## src/rtl/msi_cache_ctrl_pkg.sv

```systemverilog
// rtl/msi_cache_ctrl_pkg.sv - shared types and constants for the MSI cache controller
package msi_cache_ctrl_pkg;

    typedef enum logic [1:0] {
        INVALID  = 2'd0,
        SHARED   = 2'd1,
        MODIFIED = 2'd2
    } blk_state_t;

    typedef logic [3:0] ctrl_state_t;

    localparam ctrl_state_t S_IDLE  = 4'd0;
    localparam ctrl_state_t S_CMP   = 4'd1;
    localparam ctrl_state_t S_ARB   = 4'd2;
    localparam ctrl_state_t S_UPG   = 4'd3;
    localparam ctrl_state_t S_WB    = 4'd4;
    localparam ctrl_state_t S_FILL  = 4'd5;
    localparam ctrl_state_t S_WRITE = 4'd6;
    localparam ctrl_state_t S_INV   = 4'd7;
    localparam ctrl_state_t S_DONE  = 4'd8;

    // Victim line address: resident tag over the shared 6-bit index.
    function automatic logic [10:0] victim_line(input logic [4:0] tag, input logic [5:0] index);
        return {tag, index};
    endfunction

endpackage

```

## src/rtl/msi_cache_ctrl_word_merge.sv

```systemverilog
// rtl/msi_cache_ctrl_word_merge.sv - inserts one 16-bit word into a 64-bit line
module msi_cache_ctrl_word_merge (
    input  logic [63:0] line,
    input  logic [15:0] word,
    input  logic [1:0]  sel,
    output logic [63:0] merged
);

    always_comb begin
        merged = line;
        merged[{sel, 4'b0000} +: 16] = word;
    end

endmodule

```

## src/rtl/msi_cache_ctrl.sv

```systemverilog
// rtl/msi_cache_ctrl.sv - per-core MSI controller sequencing cache, memory and coherence bus
module msi_cache_ctrl
    import msi_cache_ctrl_pkg::*;
#(
    parameter int MEM_TO = 255
) (
    input  logic        clk,
    input  logic        rst_n,
    input  logic        cpu_rd,
    input  logic        cpu_wr,
    input  logic [12:0] cpu_addr,
    input  logic [15:0] cpu_wdata,
    output logic [15:0] cpu_rdata,
    output logic        cpu_rdy,
    output logic        cpu_err,
    output logic [10:0] c_addr,
    output logic        c_re,
    output logic        c_we,
    output logic [1:0]  c_wstate,
    output logic [63:0] c_wdata,
    input  logic        c_hit,
    input  logic        c_dirty,
    input  logic [1:0]  c_rstate,
    input  logic [63:0] c_rdata,
    input  logic [4:0]  c_tag,
    output logic        mem_re,
    output logic        mem_we,
    output logic [10:0] mem_addr,
    output logic [63:0] mem_wdata,
    input  logic [63:0] mem_rdata,
    input  logic        mem_rdy,
    output logic        bus_req,
    input  logic        bus_gnt,
    output logic        inv_out,
    output logic [10:0] inv_addr
);

    localparam int CW = $clog2(MEM_TO + 1);
    localparam logic [CW-1:0] TO_LAST = CW'(MEM_TO - 1);

    ctrl_state_t   state, state_d, arb_next_q;
    logic [10:0]   line_q;
    logic [1:0]    wsel_q;
    logic [15:0]   wdata_q;
    logic          is_wr_q;
    logic [63:0]   buf_q;
    logic [4:0]    tag_q;
    logic          bus_req_q;
    logic          err_q;
    logic [CW-1:0] cnt_q;
    logic          mem_state;
    logic          timeout;
    logic [63:0]   merge_in;
    logic [63:0]   merged;

    assign mem_state = (state == S_WB) || (state == S_FILL);
    assign timeout   = mem_state && !mem_rdy && (cnt_q == TO_LAST);
    assign merge_in  = (state == S_FILL) ? mem_rdata : buf_q;

    msi_cache_ctrl_word_merge u_merge (
        .line   (merge_in),
        .word   (wdata_q),
        .sel    (wsel_q),
        .merged (merged)
    );

    always_comb begin
        state_d = state;
        case (state)
            S_IDLE:  if (cpu_rd || cpu_wr) state_d = S_CMP;
            S_CMP: begin
                if (c_hit && !is_wr_q)               state_d = S_DONE;
                else if (c_hit && c_rstate == MODIFIED) state_d = S_WRITE;
                else                                 state_d = S_ARB;
            end
            S_ARB:   if (bus_gnt) state_d = arb_next_q;
            S_UPG:   state_d = S_WRITE;
            S_WB:    if (mem_rdy) state_d = S_FILL; else if (timeout) state_d = S_DONE;
            S_FILL:  if (mem_rdy) state_d = is_wr_q ? S_INV : S_DONE;
                     else if (timeout) state_d = S_DONE;
            S_WRITE: state_d = S_DONE;
            S_INV:   state_d = S_DONE;
            S_DONE:  state_d = S_IDLE;
            default: state_d = S_IDLE;
        endcase
    end

    always_ff @(posedge clk or negedge rst_n) begin
        if (!rst_n) begin
            state      <= S_IDLE;
            arb_next_q <= S_IDLE;
            line_q     <= '0;
            wsel_q     <= '0;
            wdata_q    <= '0;
            is_wr_q    <= 1'b0;
            buf_q      <= '0;
            tag_q      <= '0;
            bus_req_q  <= 1'b0;
            err_q      <= 1'b0;
            cnt_q      <= '0;
        end else begin
            state <= state_d;
            cnt_q <= (state_d != state) ? '0 : (mem_state ? cnt_q + CW'(1) : cnt_q);
            if (state == S_IDLE && (cpu_rd || cpu_wr)) begin
                line_q  <= cpu_addr[12:2];
                wsel_q  <= cpu_addr[1:0];
                wdata_q <= cpu_wdata;
                is_wr_q <= cpu_wr;
                err_q   <= 1'b0;
            end
            if (state == S_CMP) begin
                buf_q      <= c_rdata;
                tag_q      <= c_tag;
                arb_next_q <= c_hit ? S_UPG : (c_dirty ? S_WB : S_FILL);
                if (state_d == S_ARB) bus_req_q <= 1'b1;
            end
            if (state == S_FILL && mem_rdy) buf_q <= mem_rdata;
            if (timeout) err_q <= 1'b1;
            if (state == S_DONE) bus_req_q <= 1'b0;
        end
    end

    // Cache write on fill is qualified by the single-cycle mem_rdy pulse.
    always_comb begin
        c_we     = 1'b0;
        c_wstate = INVALID;
        c_wdata  = '0;
        if (state == S_WRITE) begin
            c_we     = 1'b1;
            c_wstate = MODIFIED;
            c_wdata  = merged;
        end else if (state == S_FILL && mem_rdy) begin
            c_we     = 1'b1;
            c_wstate = is_wr_q ? MODIFIED : SHARED;
            c_wdata  = is_wr_q ? merged : mem_rdata;
        end
    end

    assign c_addr    = line_q;
    assign c_re      = (state == S_CMP);
    assign mem_re    = (state == S_FILL);
    assign mem_we    = (state == S_WB);
    assign mem_addr  = (state == S_WB) ? victim_line(tag_q, line_q[5:0])
                     : (state == S_FILL) ? line_q : 11'd0;
    assign mem_wdata = (state == S_WB) ? buf_q : 64'd0;
    assign inv_out   = (state == S_UPG) || (state == S_INV);
    assign inv_addr  = inv_out ? line_q : 11'd0;
    assign bus_req   = bus_req_q;
    assign cpu_rdy   = (state == S_DONE);
    assign cpu_err   = (state == S_DONE) && err_q;
    assign cpu_rdata = (state == S_DONE && !is_wr_q && !err_q) ? buf_q[{wsel_q, 4'b0000} +: 16] : 16'd0;

endmodule

```

## config.mk

```make
export PLATFORM = ihp-sg13g2
export DESIGN_NAME = msi_cache_ctrl
export DESIGN_NICKNAME = d
export VERILOG_FILES = /design/src/rtl/msi_cache_ctrl_pkg.sv /design/src/rtl/msi_cache_ctrl_word_merge.sv /design/src/rtl/msi_cache_ctrl.sv
export SDC_FILE = /design/constraint.sdc
export NUM_CORES = 1
export LEC_CHECK = 0
export BUFFER_PORTS_ARGS = -buffer_cell sg13g2_buf_2
export CAP_MARGIN = 20
export CORE_ASPECT_RATIO = 0.5
export CORE_UTILIZATION = 45
export CTS_CLUSTER_DIAMETER = 120
export DETAILED_ROUTE_END_ITERATION = 6
export PLACE_DENSITY = 0.69
export SETUP_SLACK_MARGIN = 0.02
export SKIP_CTS_REPAIR_TIMING = 1
export SLEW_MARGIN = 10
export SYNTH_ARGS = -nofsm -noshare
export SYNTH_HDL_FRONTEND = slang
export SYNTH_HIERARCHICAL = 1
export SYNTH_SLANG_ARGS = --single-unit
```

## constraint.sdc

```tcl
create_clock -name clk -period 3.1 [get_ports clk]
set_input_delay 0.155 -clock clk [delete_from_list [all_inputs] [get_ports clk]]
set_output_delay 0.155 -clock clk [all_outputs]
set_load 0.02 [all_outputs]
```

Word-level counts from Yosys, hierarchy flattened. Cells that the tools add are included.

Register bits after elaboration: 117. Input port bits: 172. Word-level logic and storage cells: 86.

$add $sub $neg: 2. Eq/ne operators: 12. Shift operators: 3. Muxes and demuxes: 35. Reduce and logical (&&, ||, !) cells: 23.

Operators with widths (count): 64-bit 2-to-1 mux (7); 64-bit bitwise mux (1); 16-bit by 8-bit variable shift with 64-bit output (first input constant) (1); 16-bit by 8-bit indexed part select with 64-bit output (1); 64-bit by 7-bit indexed part select with 16-bit output (1); 11-bit 2-to-1 mux (3); 4-bit 2-to-1 mux (7); 4-bit case mux with 7 select lines (1); 4-bit by 3-bit == test with 1-bit output (second input constant) (4); 16-bit 2-to-1 mux (1); 8-bit 2-to-1 mux (2); 4-bit by 2-bit == test with 1-bit output (second input constant) (3); 2-bit nonzero test (5); 1-bit logical AND (9); 8-bit by 1-bit adder with 8-bit output (second input constant) (1); 8-bit == test (second input constant) (1); 1-bit 2-to-1 mux (8); 6-bit negation with 8-bit output (1); 2-bit 2-to-1 mux (3); 3-bit 2-to-1 mux (2); 4-bit by 1-bit == test with 1-bit output (second input constant) (1); 4-bit == test (second input constant) (1); 4-bit zero test (1); 4-bit != test (1); other kinds (5) (9).

Longest topological paths before layout. Gate-level depths: netlist of run 1.

Word-level depth: 11. Mapped depth: 9.

Cells and area by module. Netlist of run 1, hierarchy kept.

By module, submodules not included: msi_cache_ctrl (times used 1, cells each 902, area an instance 14323.8 um2, seq. area each 5682.7 um2); msi_cache_ctrl_word_merge (times used 1, cells each 74, area an instance 1326.3 um2, seq. area each 0.0 um2).

Least setup slack after synthesis of run 1. OpenSTA, ideal clock, no wires.

Path type: reg2out. Start: reg state[2]. End: out c_wdata[54]. Arrival: 1.119 ns. Required time: 2.945 ns. Slack: 1.826 ns. Stages on the path, launching flop included: 10. Cell sequence: dfrbpq_1 buf_8 nor2b_2 nand2_1 buf_2 buf_2 mux2_1 mux2_1 a22oi_1 inv_1.

Cells in the longest elaborated chain, start to end: 6. Elaborated cells between the ends (all ways): 8.

Ends and longest elaborated chain: start: declaration (line msi_cache_ctrl.sv:41) `ctrl_state_t state, state_d, arb_next_q;`; start signal: assignment (line msi_cache_ctrl.sv:102) `state <= state_d;`; 4-bit by 3-bit == test with 1-bit output (*) (line msi_cache_ctrl.sv:58) `assign merge_in = (state == S_FILL) ? mem_rdata : buf_q;`; 64-bit 2-to-1 mux (*) (line msi_cache_ctrl.sv:58); net merge_in[54] (line msi_cache_ctrl.sv:53) `logic [63:0] merge_in;`; 64-bit bitwise mux (*) (line msi_cache_ctrl_word_merge.sv:11) `merged[{sel, 4'b0000} +: 16] = word;`; net merged[54] (line msi_cache_ctrl.sv:54) `logic [63:0] merged;`; 64-bit 2-to-1 mux (line msi_cache_ctrl.sv:135) `c_wdata = is_wr_q ? merged : mem_rdata;`; 64-bit 2-to-1 mux (line msi_cache_ctrl.sv:132) `end else if (state == S_FILL && mem_rdy) begin`; 64-bit 2-to-1 mux (*) (line msi_cache_ctrl.sv:128) `if (state == S_WRITE) begin`; end: declaration (line msi_cache_ctrl.sv:20) `output logic [63:0] c_wdata,`.

The timed path passes the listed nets; every way through them passes the cells marked *.

Final worst setup path of run 1.
Start: reg state[0]. End: out c_wdata[36].

The elaborated chain is that of the path after synthesis.

==> summary.md, run 1 <==
| Metric | Value |
|---|---|
| Run status | `complete, but fails checks` |
| Violations in the final reports | `max-fanout violations` |
| Slew HR | `78.77%` |
| Overall die width | `298.8 um` |
| Final max-slew violation count | `0` |
| Count of filler cells inserted in the layout | `1650` |
| Ratio of cells with drive above 1 in the final layout | `27.93%` |
| Number of buffers created by CTS | `49` |
| Latest clock arrival within the worst-skew pair | `370 ps` |
| Power density normalized to cell area | `439.5 nW/um^2` |
| Finished Layout Cells | `1536` |
| Most used cell along the critical path | `buf_1` |
| Top-area cell type share of the netlist area | `36.31%` |
| Setup skew after layout | `10.94 ps` |
| Synth top area cells | `dfrbpq_1 36%, mux2_1 18%, and2_1 8.5%, a22oi_1 4.9%, o21ai_1 4.1%` |
| Min cycle time layout | `2441 ps` |
| Leak Pwr | `937.0 nW` |
| Top Ports | `359` |
| Largest fanout of any net on the critical path | `8` |
| Dominant delay contributor by cell family on the critical path | `buffers and inverters` |
| Die area | `49860 um^2` |
| Critical path launch point | `state[0]` |
| Setup crit end kind | `output port` |
| Area of the core region | `33810 um^2` |
| Warnings from Yosys | `4` |
| Power, Total | `9.641 mW` |
| Cell type with the highest aggregate area in the netlist | `dfrbpq_1` |
| Final Routed Wirelength | `54680 um` |
| Pin count of the biggest net entering global routing | `17` |
| TritonRoute pass-1 iters | `5` |
| Overflow after GRT | `0` |
| Worst path buffer plus inverter count | `6` |
| DRC violation count after routing | `0` |
| Synthesis-to-finish area growth | `40.14%` |
| Htree depth | `5` |
| Crit start category | `flip-flop` |
| Total half-perimeter wirelength after legalization and detailed placement | `42660 um` |
| Wire length on Metal2 | `29220 um` |
| Detail Route Metal3 WL | `20710 um` |
| Worst hold slack after final layout | `11.90 ps` |
| Metal4 WL post-DR | `4706 um` |
| Sequential cell area fraction in the yosys report | `36.31%` |
| Remaining number of nets flagged by the antenna check after routing | `0` |
| CTS clk-pin slew, worst paths | `20 ps` |
| Final setup viols | `0` |
| Initial core utilization | `46.30%` |
| Standard cell with the maximum stage delay on the critical path | `buf_1` |
| Clock net sink count | `116` |
| Iteration-0 DRC count of the detailed router | `957` |
| Max incr delay on CP | `230 ps` |
| Critical register-to-register path startpoint | `state[0]` |
| Overall Global Routing Usage | `13.32%` |
| HP Start | `mem_rdata[7]` |
| Via count of the first global-routing pass | `8947` |
| Pre-CTS setup slack | `1105 ps` |
| Fin Setup TNS | `0 ps` |
| Final Cycle Share | `78.74%` |
| Setup repair after global routing missed its margin | `false` |
| Signal arrival time at the worst endpoint | `2290 ps` |
| Final weighted congestion in routability-driven placement | `0.5554` |
| Flops & latches, synth | `116` |
| Setup slack of the critical path after layout | `659.0 ps` |
| Clock tree from TritonCTS | `built` |
| Clock Tree Root | `buf_8` |
| Endpoint required time on the critical path | `2940 ps` |
| Worst hold-check path type | `in2reg` |
| Std-Cell Rows | `34` |
| Mean area per synthesized cell | `16.04 um^2` |
| Number of max-fanout violations in the final report | `1` |
| Wire length of the first global-routing pass | `75000 um` |
| Number of hold-slack violations in the final timing report | `0` |
| Overall via count from detail_route | `9904` |
| Buffer depth of the longest clock path | `3` |
| Combined area of all synthesized cells | `15650 um^2` |
| Final antenna diode count | `0` |
| Max Fclk | `409.7 MHz` |
| Nets | `1698` |
| Start-to-end type of the worst setup path | `reg2out` |
| Unique cell type count in the Yosys netlist | `39` |
| Number of cells in the design after placement | `1377` |
| Worst Max-Slew Pin Slew | `532.2 ps` |
| Tapcells inserted | `0` |
| Post-synthesis net count | `1148` |
| Maxcap violations | `0` |
| DR WL/cell | `35.60 um` |
| Per-cell via count in the routed design | `6.448` |
| Cell breakdown of the critical path | `buf_1 -> nor2b_2 -> nand2_1 -> buf_1 -> buf_1 -> buf_1 -> mux2_1 -> mux2_1 -> a22oi_1 -> inv_1 -> buf_2` |
| Maximum ir drop on the vdd rail | `13400 uV` |
| Antenna violations before repair | `0` |
| Die span in y | `166.9 um` |
| Gate count after technology mapping | `976` |
| # port buffers | `358` |
## power by group
part	internal (mW)	switching, mW
clock network	1.54	0.631
logic	2.00	1.73
registers	2.98	0.760
## worst min-delay path, cell delays in order
cell and delay, ps:
buf_2 80, nand2_1 40, o21ai_1 60
## registers in the layout, summed over array words and instances (netlist names), 2 cells and up
name        flops
arb_next_q      3
buf_q          64
c_addr         11
cnt_q           8
state           4
tag_q           5
wdata_q        16
wsel_q          2
## final timing paths
path                                  to  slack, ps  cells after the start
min                             buf_q[7]         10                      3
min in group asynchronous      buf_q[60]         50                      1
max reg2reg                    buf_q[30]       1050                     10
max in group asynchronous      c_addr[4]       2100                      5
min reg2reg                arb_next_q[2]        290                      2
max                          c_wdata[36]        660                     11
## cell type report
cell class / count / area [um^2] / share of cell area (%)
clock buffer: 49 / 1504 / 6.857
multi-input combinational: 695 / 8455 / 38.54
inverter: 79 / 442.7 / 2.018
sequential: 116 / 5683 / 25.91
clock inverter: 12 / 65.32 / 0.2978
timing repair buffer: 585 / 5786 / 26.38
## cell usage after synthesis (all sizes together)
| cell type | n |
|---|---|
| nand2b | 6 |
| a221oi | 2 |
| or2 | 3 |
| dfrbpq | 116 |
| and4 | 2 |
| xnor2 | 5 |
| or3 | 1 |
| nor2 | 8 |
| nor3 | 6 |
| nand4 | 6 |
| inv | 79 |
| mux4 | 16 |
| buf | 86 |
| nand2 | 73 |
| xor2 | 3 |
| a21o | 2 |
| a21oi | 67 |
| mux2 | 164 |
| nand3 | 6 |
| nor4 | 2 |
| nor2b | 23 |
| and3 | 10 |
| o21ai | 71 |
| a22oi | 71 |
| and2 | 147 |
| nand3b | 1 |
## cell families (layout without fill, tap and decap cells)
kind of cell              count (synthesis)  in the layout  share of synthesized area, %
buffers and inverters                   165            725                         9.681
DFF                                     116            116                         36.31
muxes                                   180            180                         22.98
xor gates and xnor gates                  8              8                        0.7420
AOI/OAI and AO/OA                       213            213                         13.30
and+or+nand+nor                         294            294                         16.98
## per-layer routing
metal	vias up	share of wire [%]	track usage, %
Metal2	4721	53	36.05
Metal3	593	38	18.68
Metal5	-	0.059	0
Metal4	8	8.6	0.4733
Metal1	4582	-	-
## cells in the final DEF (no fill, tap or decap), types with 20 or more instances in the layout
cell type        n
o21ai_1         71
a21oi_1         66
inv_1           90
buf_1          128
and2_1         147
dlygate4sd3_1   98
dfrbpq_1       116
nor2b_1         20
buf_2          359
nand2_1         72
buf_8           33
mux2_1         158
a22oi_1         71
## through the flow
| stage | util, % | cell area [um^2] |
|---|---|---|
| 3_3_place_gp | 55.51 | 18770 |
| 6_report | 64.89 | 21940 |
| 5_1_grt | 64.89 | 21940 |
| 4_1_cts | 60.15 | 20340 |
| 3_5_place_dp | 55.51 | 18770 |
| 2_1_floorplan | - | 15650 |
Note: power is estimated with default switching activity, not from simulation.
==> run 2, diff against run 1 <==
PLACE_DENSITY = 0.72   (was 0.69)
clock period = 2 ns   (was 3.1 ns; I/O delays follow)
==> run 2 against run 1 <==
The flow finishes with violations (negative hold slack, max-fanout violations); utilization rose by 2.8 points; routed wire length rose by 5.5%; sequential cell count did not move; count of clock-buffer cells in the layout did not move; first-iteration DRC count rose by 27%; critical path depth fell by 4; global-route usage rose by 0.13 points; clock skew fell by 3.2 ps; sequential share of layout area fell by 1.1 points; combinational power rose by 67%; largest cell class unchanged.
==> summary.md, run 2 (same netlist as run 1, synthesis figures left out) <==
| Metric | Value |
|---|---|
| Reg-to-reg endpoint | `buf_q[52]` |
| Total half-perimeter wirelength after legalization and detailed placement | `43260 um` |
| Worst hold slack after final layout | `-3.529 ps` |
| # port buffers | `358` |
| Std-Cell Rows | `34` |
| Maximum ir drop on the vdd rail | `16250 uV` |
| Overall via count from detail_route | `10.48k` |
| Max Fclk | `514.1 MHz` |
| Largest register FFs | `64` |
| Most used cell along the critical path | `buf_2` |
| Final max-slew violation count | `0` |
| Number of buffers created by CTS | `49` |
| Power density normalized to cell area | `673.6 nW/um^2` |
| Htree depth | `5` |
| Min cycle time layout | `1945 ps` |
| Most common cell after layout, fill and taps aside | `buf_2` |
| Critical register-to-register path startpoint | `state[1]` |
| Total number of cells along the worst setup path | `7` |
| Area of the core region | `33810 um^2` |
| Ratio of cells with drive above 1 in the final layout | `28.72%` |
| Setup repair after global routing missed its margin | `true` |
| DRC violation count after routing | `0` |
| Max incr delay on CP | `290 ps` |
| Clock Tree Root | `buf_8` |
| Leak Pwr | `903.5 nW` |
| Overall die width | `298.8 um` |
| Wire length on Metal2 | `30120 um` |
| HP Start | `c_rdata[54]` |
| Slew HR | `80.33%` |
| Detail Route Metal3 WL | `21350 um` |
| Power, Total | `15.42 mW` |
| Number of hold-slack violations in the final timing report | `1` |
| Start-to-end type of the worst setup path | `reg2out` |
| Sink of the worst hold path | `buf_q[54]` |
| Clock net sink count | `116` |
| Overall Global Routing Usage | `13.45%` |
| Worst path buffer plus inverter count | `4` |
| Worst hold-check path type | `in2reg` |
| Largest fanout of any net on the critical path | `8` |
| Die area | `49860 um^2` |
| Synthesis-to-finish area growth | `46.30%` |
| Core occupancy in the finished layout | `67.74%` |
| Violations in the final reports | `negative hold slack, max-fanout violations` |
| Finished Layout Cells | `1598` |
| Dominant delay contributor by cell family on the critical path | `buffers and inverters` |
| Standard cell with the maximum stage delay on the critical path | `dfrbpq_1` |
| Die span in y | `166.9 um` |
| Iteration-0 DRC count of the detailed router | `1214` |
| Overflow after GRT | `0` |
| Final weighted congestion in routability-driven placement | `0.5536` |
| Buffer depth of the longest clock path | `3` |
| Register with the highest flop count | `buf_q` |
| Run status | `complete, but fails checks` |
| Latest clock arrival within the worst-skew pair | `370 ps` |
| TritonRoute pass-1 iters | `5` |
| Endpoint required time on the critical path | `1900 ps` |
| Final non-filler cell area | `22900 um^2` |
| Remaining number of nets flagged by the antenna check after routing | `0` |
| Pin count of the biggest net entering global routing | `17` |
| Setup crit end kind | `output port` |
| Worst Reg2Reg Path Length in Cells | `10` |
| Final Cycle Share | `97.27%` |
| DR WL/cell | `36.08 um` |
| Wire length of the first global-routing pass | `75830 um` |
| Hold Crit Depth | `4` |
| Per-cell via count in the routed design | `6.561` |
| Antenna violations before repair | `0` |
| Top Ports | `359` |
| Metal4 WL post-DR | `6136 um` |
| Nets | `1760` |
| Worst reg2reg setup slack | `110 ps` |
| Worst Max-Slew Pin Slew | `493.3 ps` |
| CTS clk-pin slew, worst paths | `20 ps` |
| Final Routed Wirelength | `57660 um` |
| Final antenna diode count | `0` |
| Crit start category | `flip-flop` |
| Clock tree from TritonCTS | `built` |
| Post-DP Area | `18950 um^2` |
| Commonest cells after routing, fill and taps aside | `378 x buf_2, 158 x mux2_1, 147 x and2_1, 138 x dlygate4sd3_1, 120 x buf_1` |
| Setup skew after layout | `7.706 ps` |
| Via count of the first global-routing pass | `9009` |
| Signal arrival time at the worst endpoint | `1850 ps` |
| Cell breakdown of the critical path | `buf_2 -> nand2b_1 -> buf_1 -> mux2_1 -> a22oi_1 -> inv_1 -> buf_2` |
| Number of cells in the design after placement | `1394` |
| Number of max-fanout violations in the final report | `1` |
| Final setup viols | `0` |
| Tapcells inserted | `0` |
| Initial core utilization | `46.30%` |
| Maxcap violations | `0` |
-- run 2: cell count changes in the layout (fill, tap and decap cells not counted), sizes merged --
cell	before	now
dlygate4sd3	98	138
buf	536	558
-- run 2: worst reg2reg max path, stage by stage (launching register included) --
cell	delay, ps
dfrbpq_1	230
buf_1	140
nand3b_1	130
buf_4	110
nor2_2	180
buf_4	210
buf_2	140
buf_2	140
nand2_1	70
o21ai_1	50
dlygate4sd3_1	390
-- run 2: final cells by class --
cell class / instances / area (um^2)
clock inverters: 12 / 65.32
inverters: 79 / 442.7
fillers: 1560 / 10910
multi-input cells: 695 / 8455
clock buffers: 49 / 1504
repair buffers: 647 / 6750
flip-flops and latches: 116 / 5683
-- run 2: per-layer routing --
layer   share of wire [%]  GRT usage (%)
Metal2                 52          36.77
Metal3                 37          18.51
Metal4                 11         0.5336
Metal5              0.094              0
-- run 2: report_power, final --
part | switching [mW] | internal, mW
Sequential | 1.20 | 4.62
Clock | 0.996 | 2.38
Combinational | 2.83 | 3.39
Total | 5.03 | 10.4
-- run 2: stage by stage --
| step | setup WS [ps] | setup TNS [ps] |
|---|---|---|
| after global routing | -30.10 | -74.95 |
| after CTS | -0.6348 | -0.6348 |
| after global placement | 443.3 | 0 |
| after detailed placement | 396.6 | 0 |
| after floorplan | 780.6 | 0 |
| final | 54.67 | 0 |
-- run 2: how the worst max path moves through the flow --
stage / start / end / slack [ps]
after detailed placement: state[3] / buf_q[28] / 400
after global placement: state[3] / mem_wdata[63] / 440
after floorplan: state[2] / c_wdata[54] / 780
after CTS: state[1] / c_wdata[48] / -0.6
after global routing: wsel_q[1] / c_wdata[17] / -30
final: wsel_q[1] / c_wdata[17] / 50
==> run 3, diff against run 2 <==
ABC_AREA = 1   (was unset)
PLACE_DENSITY = 0.71   (was 0.72)
==> run 3 against run 2 <==
The flow finishes with violations (max-fanout violations); first-iteration DRC count shrank 10%; total power grew 1.6%; sequential power shrank 6.9%; sequential cell count is the same; largest power group unchanged; final area grew 3.5%; clock power is essentially flat; non-clock buffer count grew 49; via count grew 16%.
==> summary.md, run 3 <==
| Metric | Value |
|---|---|
| Top Ports | `359` |
| Overflow after GRT | `0` |
| Final max-slew violation count | `0` |
| Gate count after technology mapping | `1334` |
| Maxcap violations | `0` |
| Clock tree from TritonCTS | `built` |
| Maximum ir drop on the vdd rail | `54090 uV` |
| Pre-CTS setup slack | `376.2 ps` |
| Clock net sink count | `116` |
| Total half-perimeter wirelength after legalization and detailed placement | `45930 um` |
| Number of buffers created by CTS | `49` |
| Flops & latches, synth | `116` |
| Count of filler cells inserted in the layout | `1704` |
| Most frequently used cell type in the post-synthesis netlist | `nand2_1` |
| Worst reg2reg setup slack | `140 ps` |
| Per-cell via count in the routed design | `6.102` |
| Final antenna diode count | `0` |
| Via count of the first global-routing pass | `10.69k` |
| Standard cell with the maximum stage delay on the critical path | `dfrbpq_2` |
| Pint | `9.788 mW` |
| Top-area cell type share of the netlist area | `35.45%` |
| Final weighted congestion in routability-driven placement | `0.5797` |
| CTS clk-pin slew, worst paths | `20 ps` |
| Start-to-end type of the worst setup path | `reg2out` |
| Sink of the worst hold path | `state[0]` |
| Largest register FFs | `64` |
| Commonest cells after routing, fill and taps aside | `379 x buf_2, 278 x nand2_1, 252 x o21ai_1, 190 x inv_1, 162 x buf_1` |
| Largest fanout of any net on the critical path | `8` |
| Ratio of cells with drive above 1 in the final layout | `24.08%` |
| Power share of the combinational group | `43.8%` |
| Wire length of the first global-routing pass | `80150 um` |
| Worst hold slack after final layout | `8.368 ps` |
| Register with the highest flop count | `buf_q` |
| Top post-synthesis cells by count | `279 x nand2_1, 252 x o21ai_1, 179 x inv_1, 116 x dfrbpq_1, 104 x nor2_1` |
| Nets | `2151` |
| Worst Max-Slew Pin Slew | `404.0 ps` |
| Die area | `50870 um^2` |
| Setup repair after global routing missed its margin | `false` |
| Finished Layout Cells | `1989` |
| Signal arrival time at the worst endpoint | `1770 ps` |
| Overall die width | `301.9 um` |
| Setup slack of the critical path after layout | `125.7 ps` |
| Die span in y | `168.5 um` |
| Critical register-to-register path startpoint | `state[2]` |
| Worst hold-check path type | `in2reg` |
| Reg-to-reg endpoint | `buf_q[30]` |
| Setup crit end kind | `output port` |
| Max Fclk | `533.5 MHz` |
| Cell type with the highest aggregate area in the netlist | `dfrbpq_1` |
| Antenna violations before repair | `0` |
| Overall via count from detail_route | `12.14k` |
| Iteration-0 DRC count of the detailed router | `1089` |
| Initial core utilization | `46.83%` |
| Unique cell type count in the Yosys netlist | `28` |
| Remaining number of nets flagged by the antenna check after routing | `0` |
| Power density normalized to cell area | `660.7 nW/um^2` |
| Htree depth | `5` |
| DR WL/cell | `29.68 um` |
| Share of total power in sequential cells | `34.6%` |
| Clock network fraction of total power | `21.6%` |
| Setup skew after layout | `6.235 ps` |
| DRC violation count after routing | `0` |
| Min cycle time layout | `1874 ps` |
| Warnings from Yosys | `4` |
| Std-Cell Rows | `34` |
| Number of max-fanout violations in the final report | `1` |
| Post-synthesis net count | `1506` |
| # port buffers | `358` |
| Endpoint required time on the critical path | `1900 ps` |
| Flip-flop cell with the highest count after synthesis | `dfrbpq_1` |
| Buffer depth of the longest clock path | `3` |
| Overall Global Routing Usage | `13.72%` |
| Cell breakdown of the critical path | `inv_1 -> nor2_2 -> nand2_2 -> nor2_2 -> nand2_2 -> nand2_2 -> buf_2 -> buf_2 -> nand2_1 -> o21ai_1 -> buf_2` |
| Synth top area cells | `dfrbpq_1 35%, o21ai_1 14%, nand2_1 13%, inv_1 6.1%, nor2_1 4.7%` |
| Sw Ratio | `37.52%` |
| TritonRoute pass-1 iters | `5` |
| Tapcells inserted | `0` |
| Area of the core region | `34240 um^2` |
| Run status | `complete, but fails checks` |
| Number of hold-slack violations in the final timing report | `0` |
| Critical path launch point | `state[2]` |
| Worst Reg2Reg Path Length in Cells | `11` |
| Leak Pwr | `859.3 nW` |
| Violations in the final reports | `max-fanout violations` |
| Pin count of the biggest net entering global routing | `17` |
| Sequential cell area fraction in the yosys report | `35.45%` |
| Clock Tree Root | `buf_8` |
| Crit start category | `flip-flop` |
| Mean area per synthesized cell | `12.02 um^2` |
| Combined area of all synthesized cells | `16030 um^2` |
| Synthesis-to-finish area growth | `47.91%` |
| Worst path buffer plus inverter count | `4` |
| HP Start | `bus_gnt` |
| Most common cell after layout, fill and taps aside | `buf_2` |
| Final Routed Wirelength | `59030 um` |
| Number of cells in the design after placement | `1769` |
| Hold Crit Depth | `3` |
| Final Cycle Share | `93.71%` |
| Max incr delay on CP | `200 ps` |
| Dominant delay contributor by cell family on the critical path | `simple AND/OR/NAND/NOR gates` |
| Latest clock arrival within the worst-skew pair | `370 ps` |
| Net switching power | `5.878 mW` |
| Final setup viols | `0` |
| Slew HR | `83.89%` |
run 3: layer usage:
| layer | vias up | GRT usage, % | part of all wire [%] | wire length (um) |
|---|---|---|---|---|
| Metal1 | 5713 | - | - | - |
| Metal2 | 5646 | 35.75 | 52 | 30520 |
| Metal4 | 13 | 0.1432 | 9.3 | 5501 |
| Metal5 | - | 0 | 0.13 | 77 |
| Metal3 | 764 | 20.51 | 39 | 22930 |
run 3: cell families (layout without fill, tap and decap cells):
kind of cell,after synthesis,in the layout,synth area share (%)
simple gates,526,526,26.32
flops,116,116,35.45
buf+inv,284,939,12.84
compound gates,383,383,22.66
xor+xnor,4,4,0.3622
mux,21,21,2.377
run 3: how the worst max path moves through the flow:
stage                    end  slack [ps]  cells past startpoint
2_1_floorplan  cpu_rdata[10]         720                      8
3_3_place_gp      c_wdata[4]         440                     13
3_5_place_dp     c_wdata[33]         380                     11
4_1_cts          c_wdata[33]         -30                     11
5_1_grt          c_wdata[41]           3                     11
6_report         c_wdata[41]         130                     11
run 3: metrics by stage:
step / power, mW / TNS (ps) / utilization, % / instance area, um^2
2_1_floorplan: 9.324 / 0 / - / 16030
5_1_grt: 16.47 / 0 / 69.26 / 23710
3_3_place_gp: 11.35 / 0 / 57.16 / 19570
3_5_place_dp: 11.47 / 0 / 57.16 / 19570
4_1_cts: 14.88 / -166.0 / 61.74 / 21140
6_report: 15.67 / 0 / 69.26 / 23710
run 3: power groups by stage:
stage	logic [mW]	clock network (mW)	registers [mW]
after floorplan	4.24	0	5.09
after global placement	5.97	0	5.39
after detailed placement	6.06	0	5.41
after CTS	6.11	3.39	5.39
after global routing	7.46	3.51	5.50
final	6.86	3.38	5.42
run 3: layout make-up:
| cell class | count | area [um^2] | area share (%) |
|---|---|---|---|
| Clock buffer | 49 | 1504 | 6.343 |
| Clock inverter | 12 | 65.32 | 0.2755 |
| Inverter | 182 | 1005 | 4.239 |
| Multi-Input combinational cell | 934 | 8295 | 34.98 |
| Sequential cell | 116 | 5685 | 23.97 |
| Timing Repair Buffer | 696 | 7158 | 30.19 |
run 3: worst reg2reg max path, stage delays in order (launching register included):
cell and delay (ps):
dfrbpq_2 200, inv_1 50, nor2_2 90, nand2_2 120
nor2_2 110, buf_1 180, buf_1 250, buf_1 160
a21o_1 90, o21ai_1 40, dlygate4sd3_1 390, o21ai_1 40
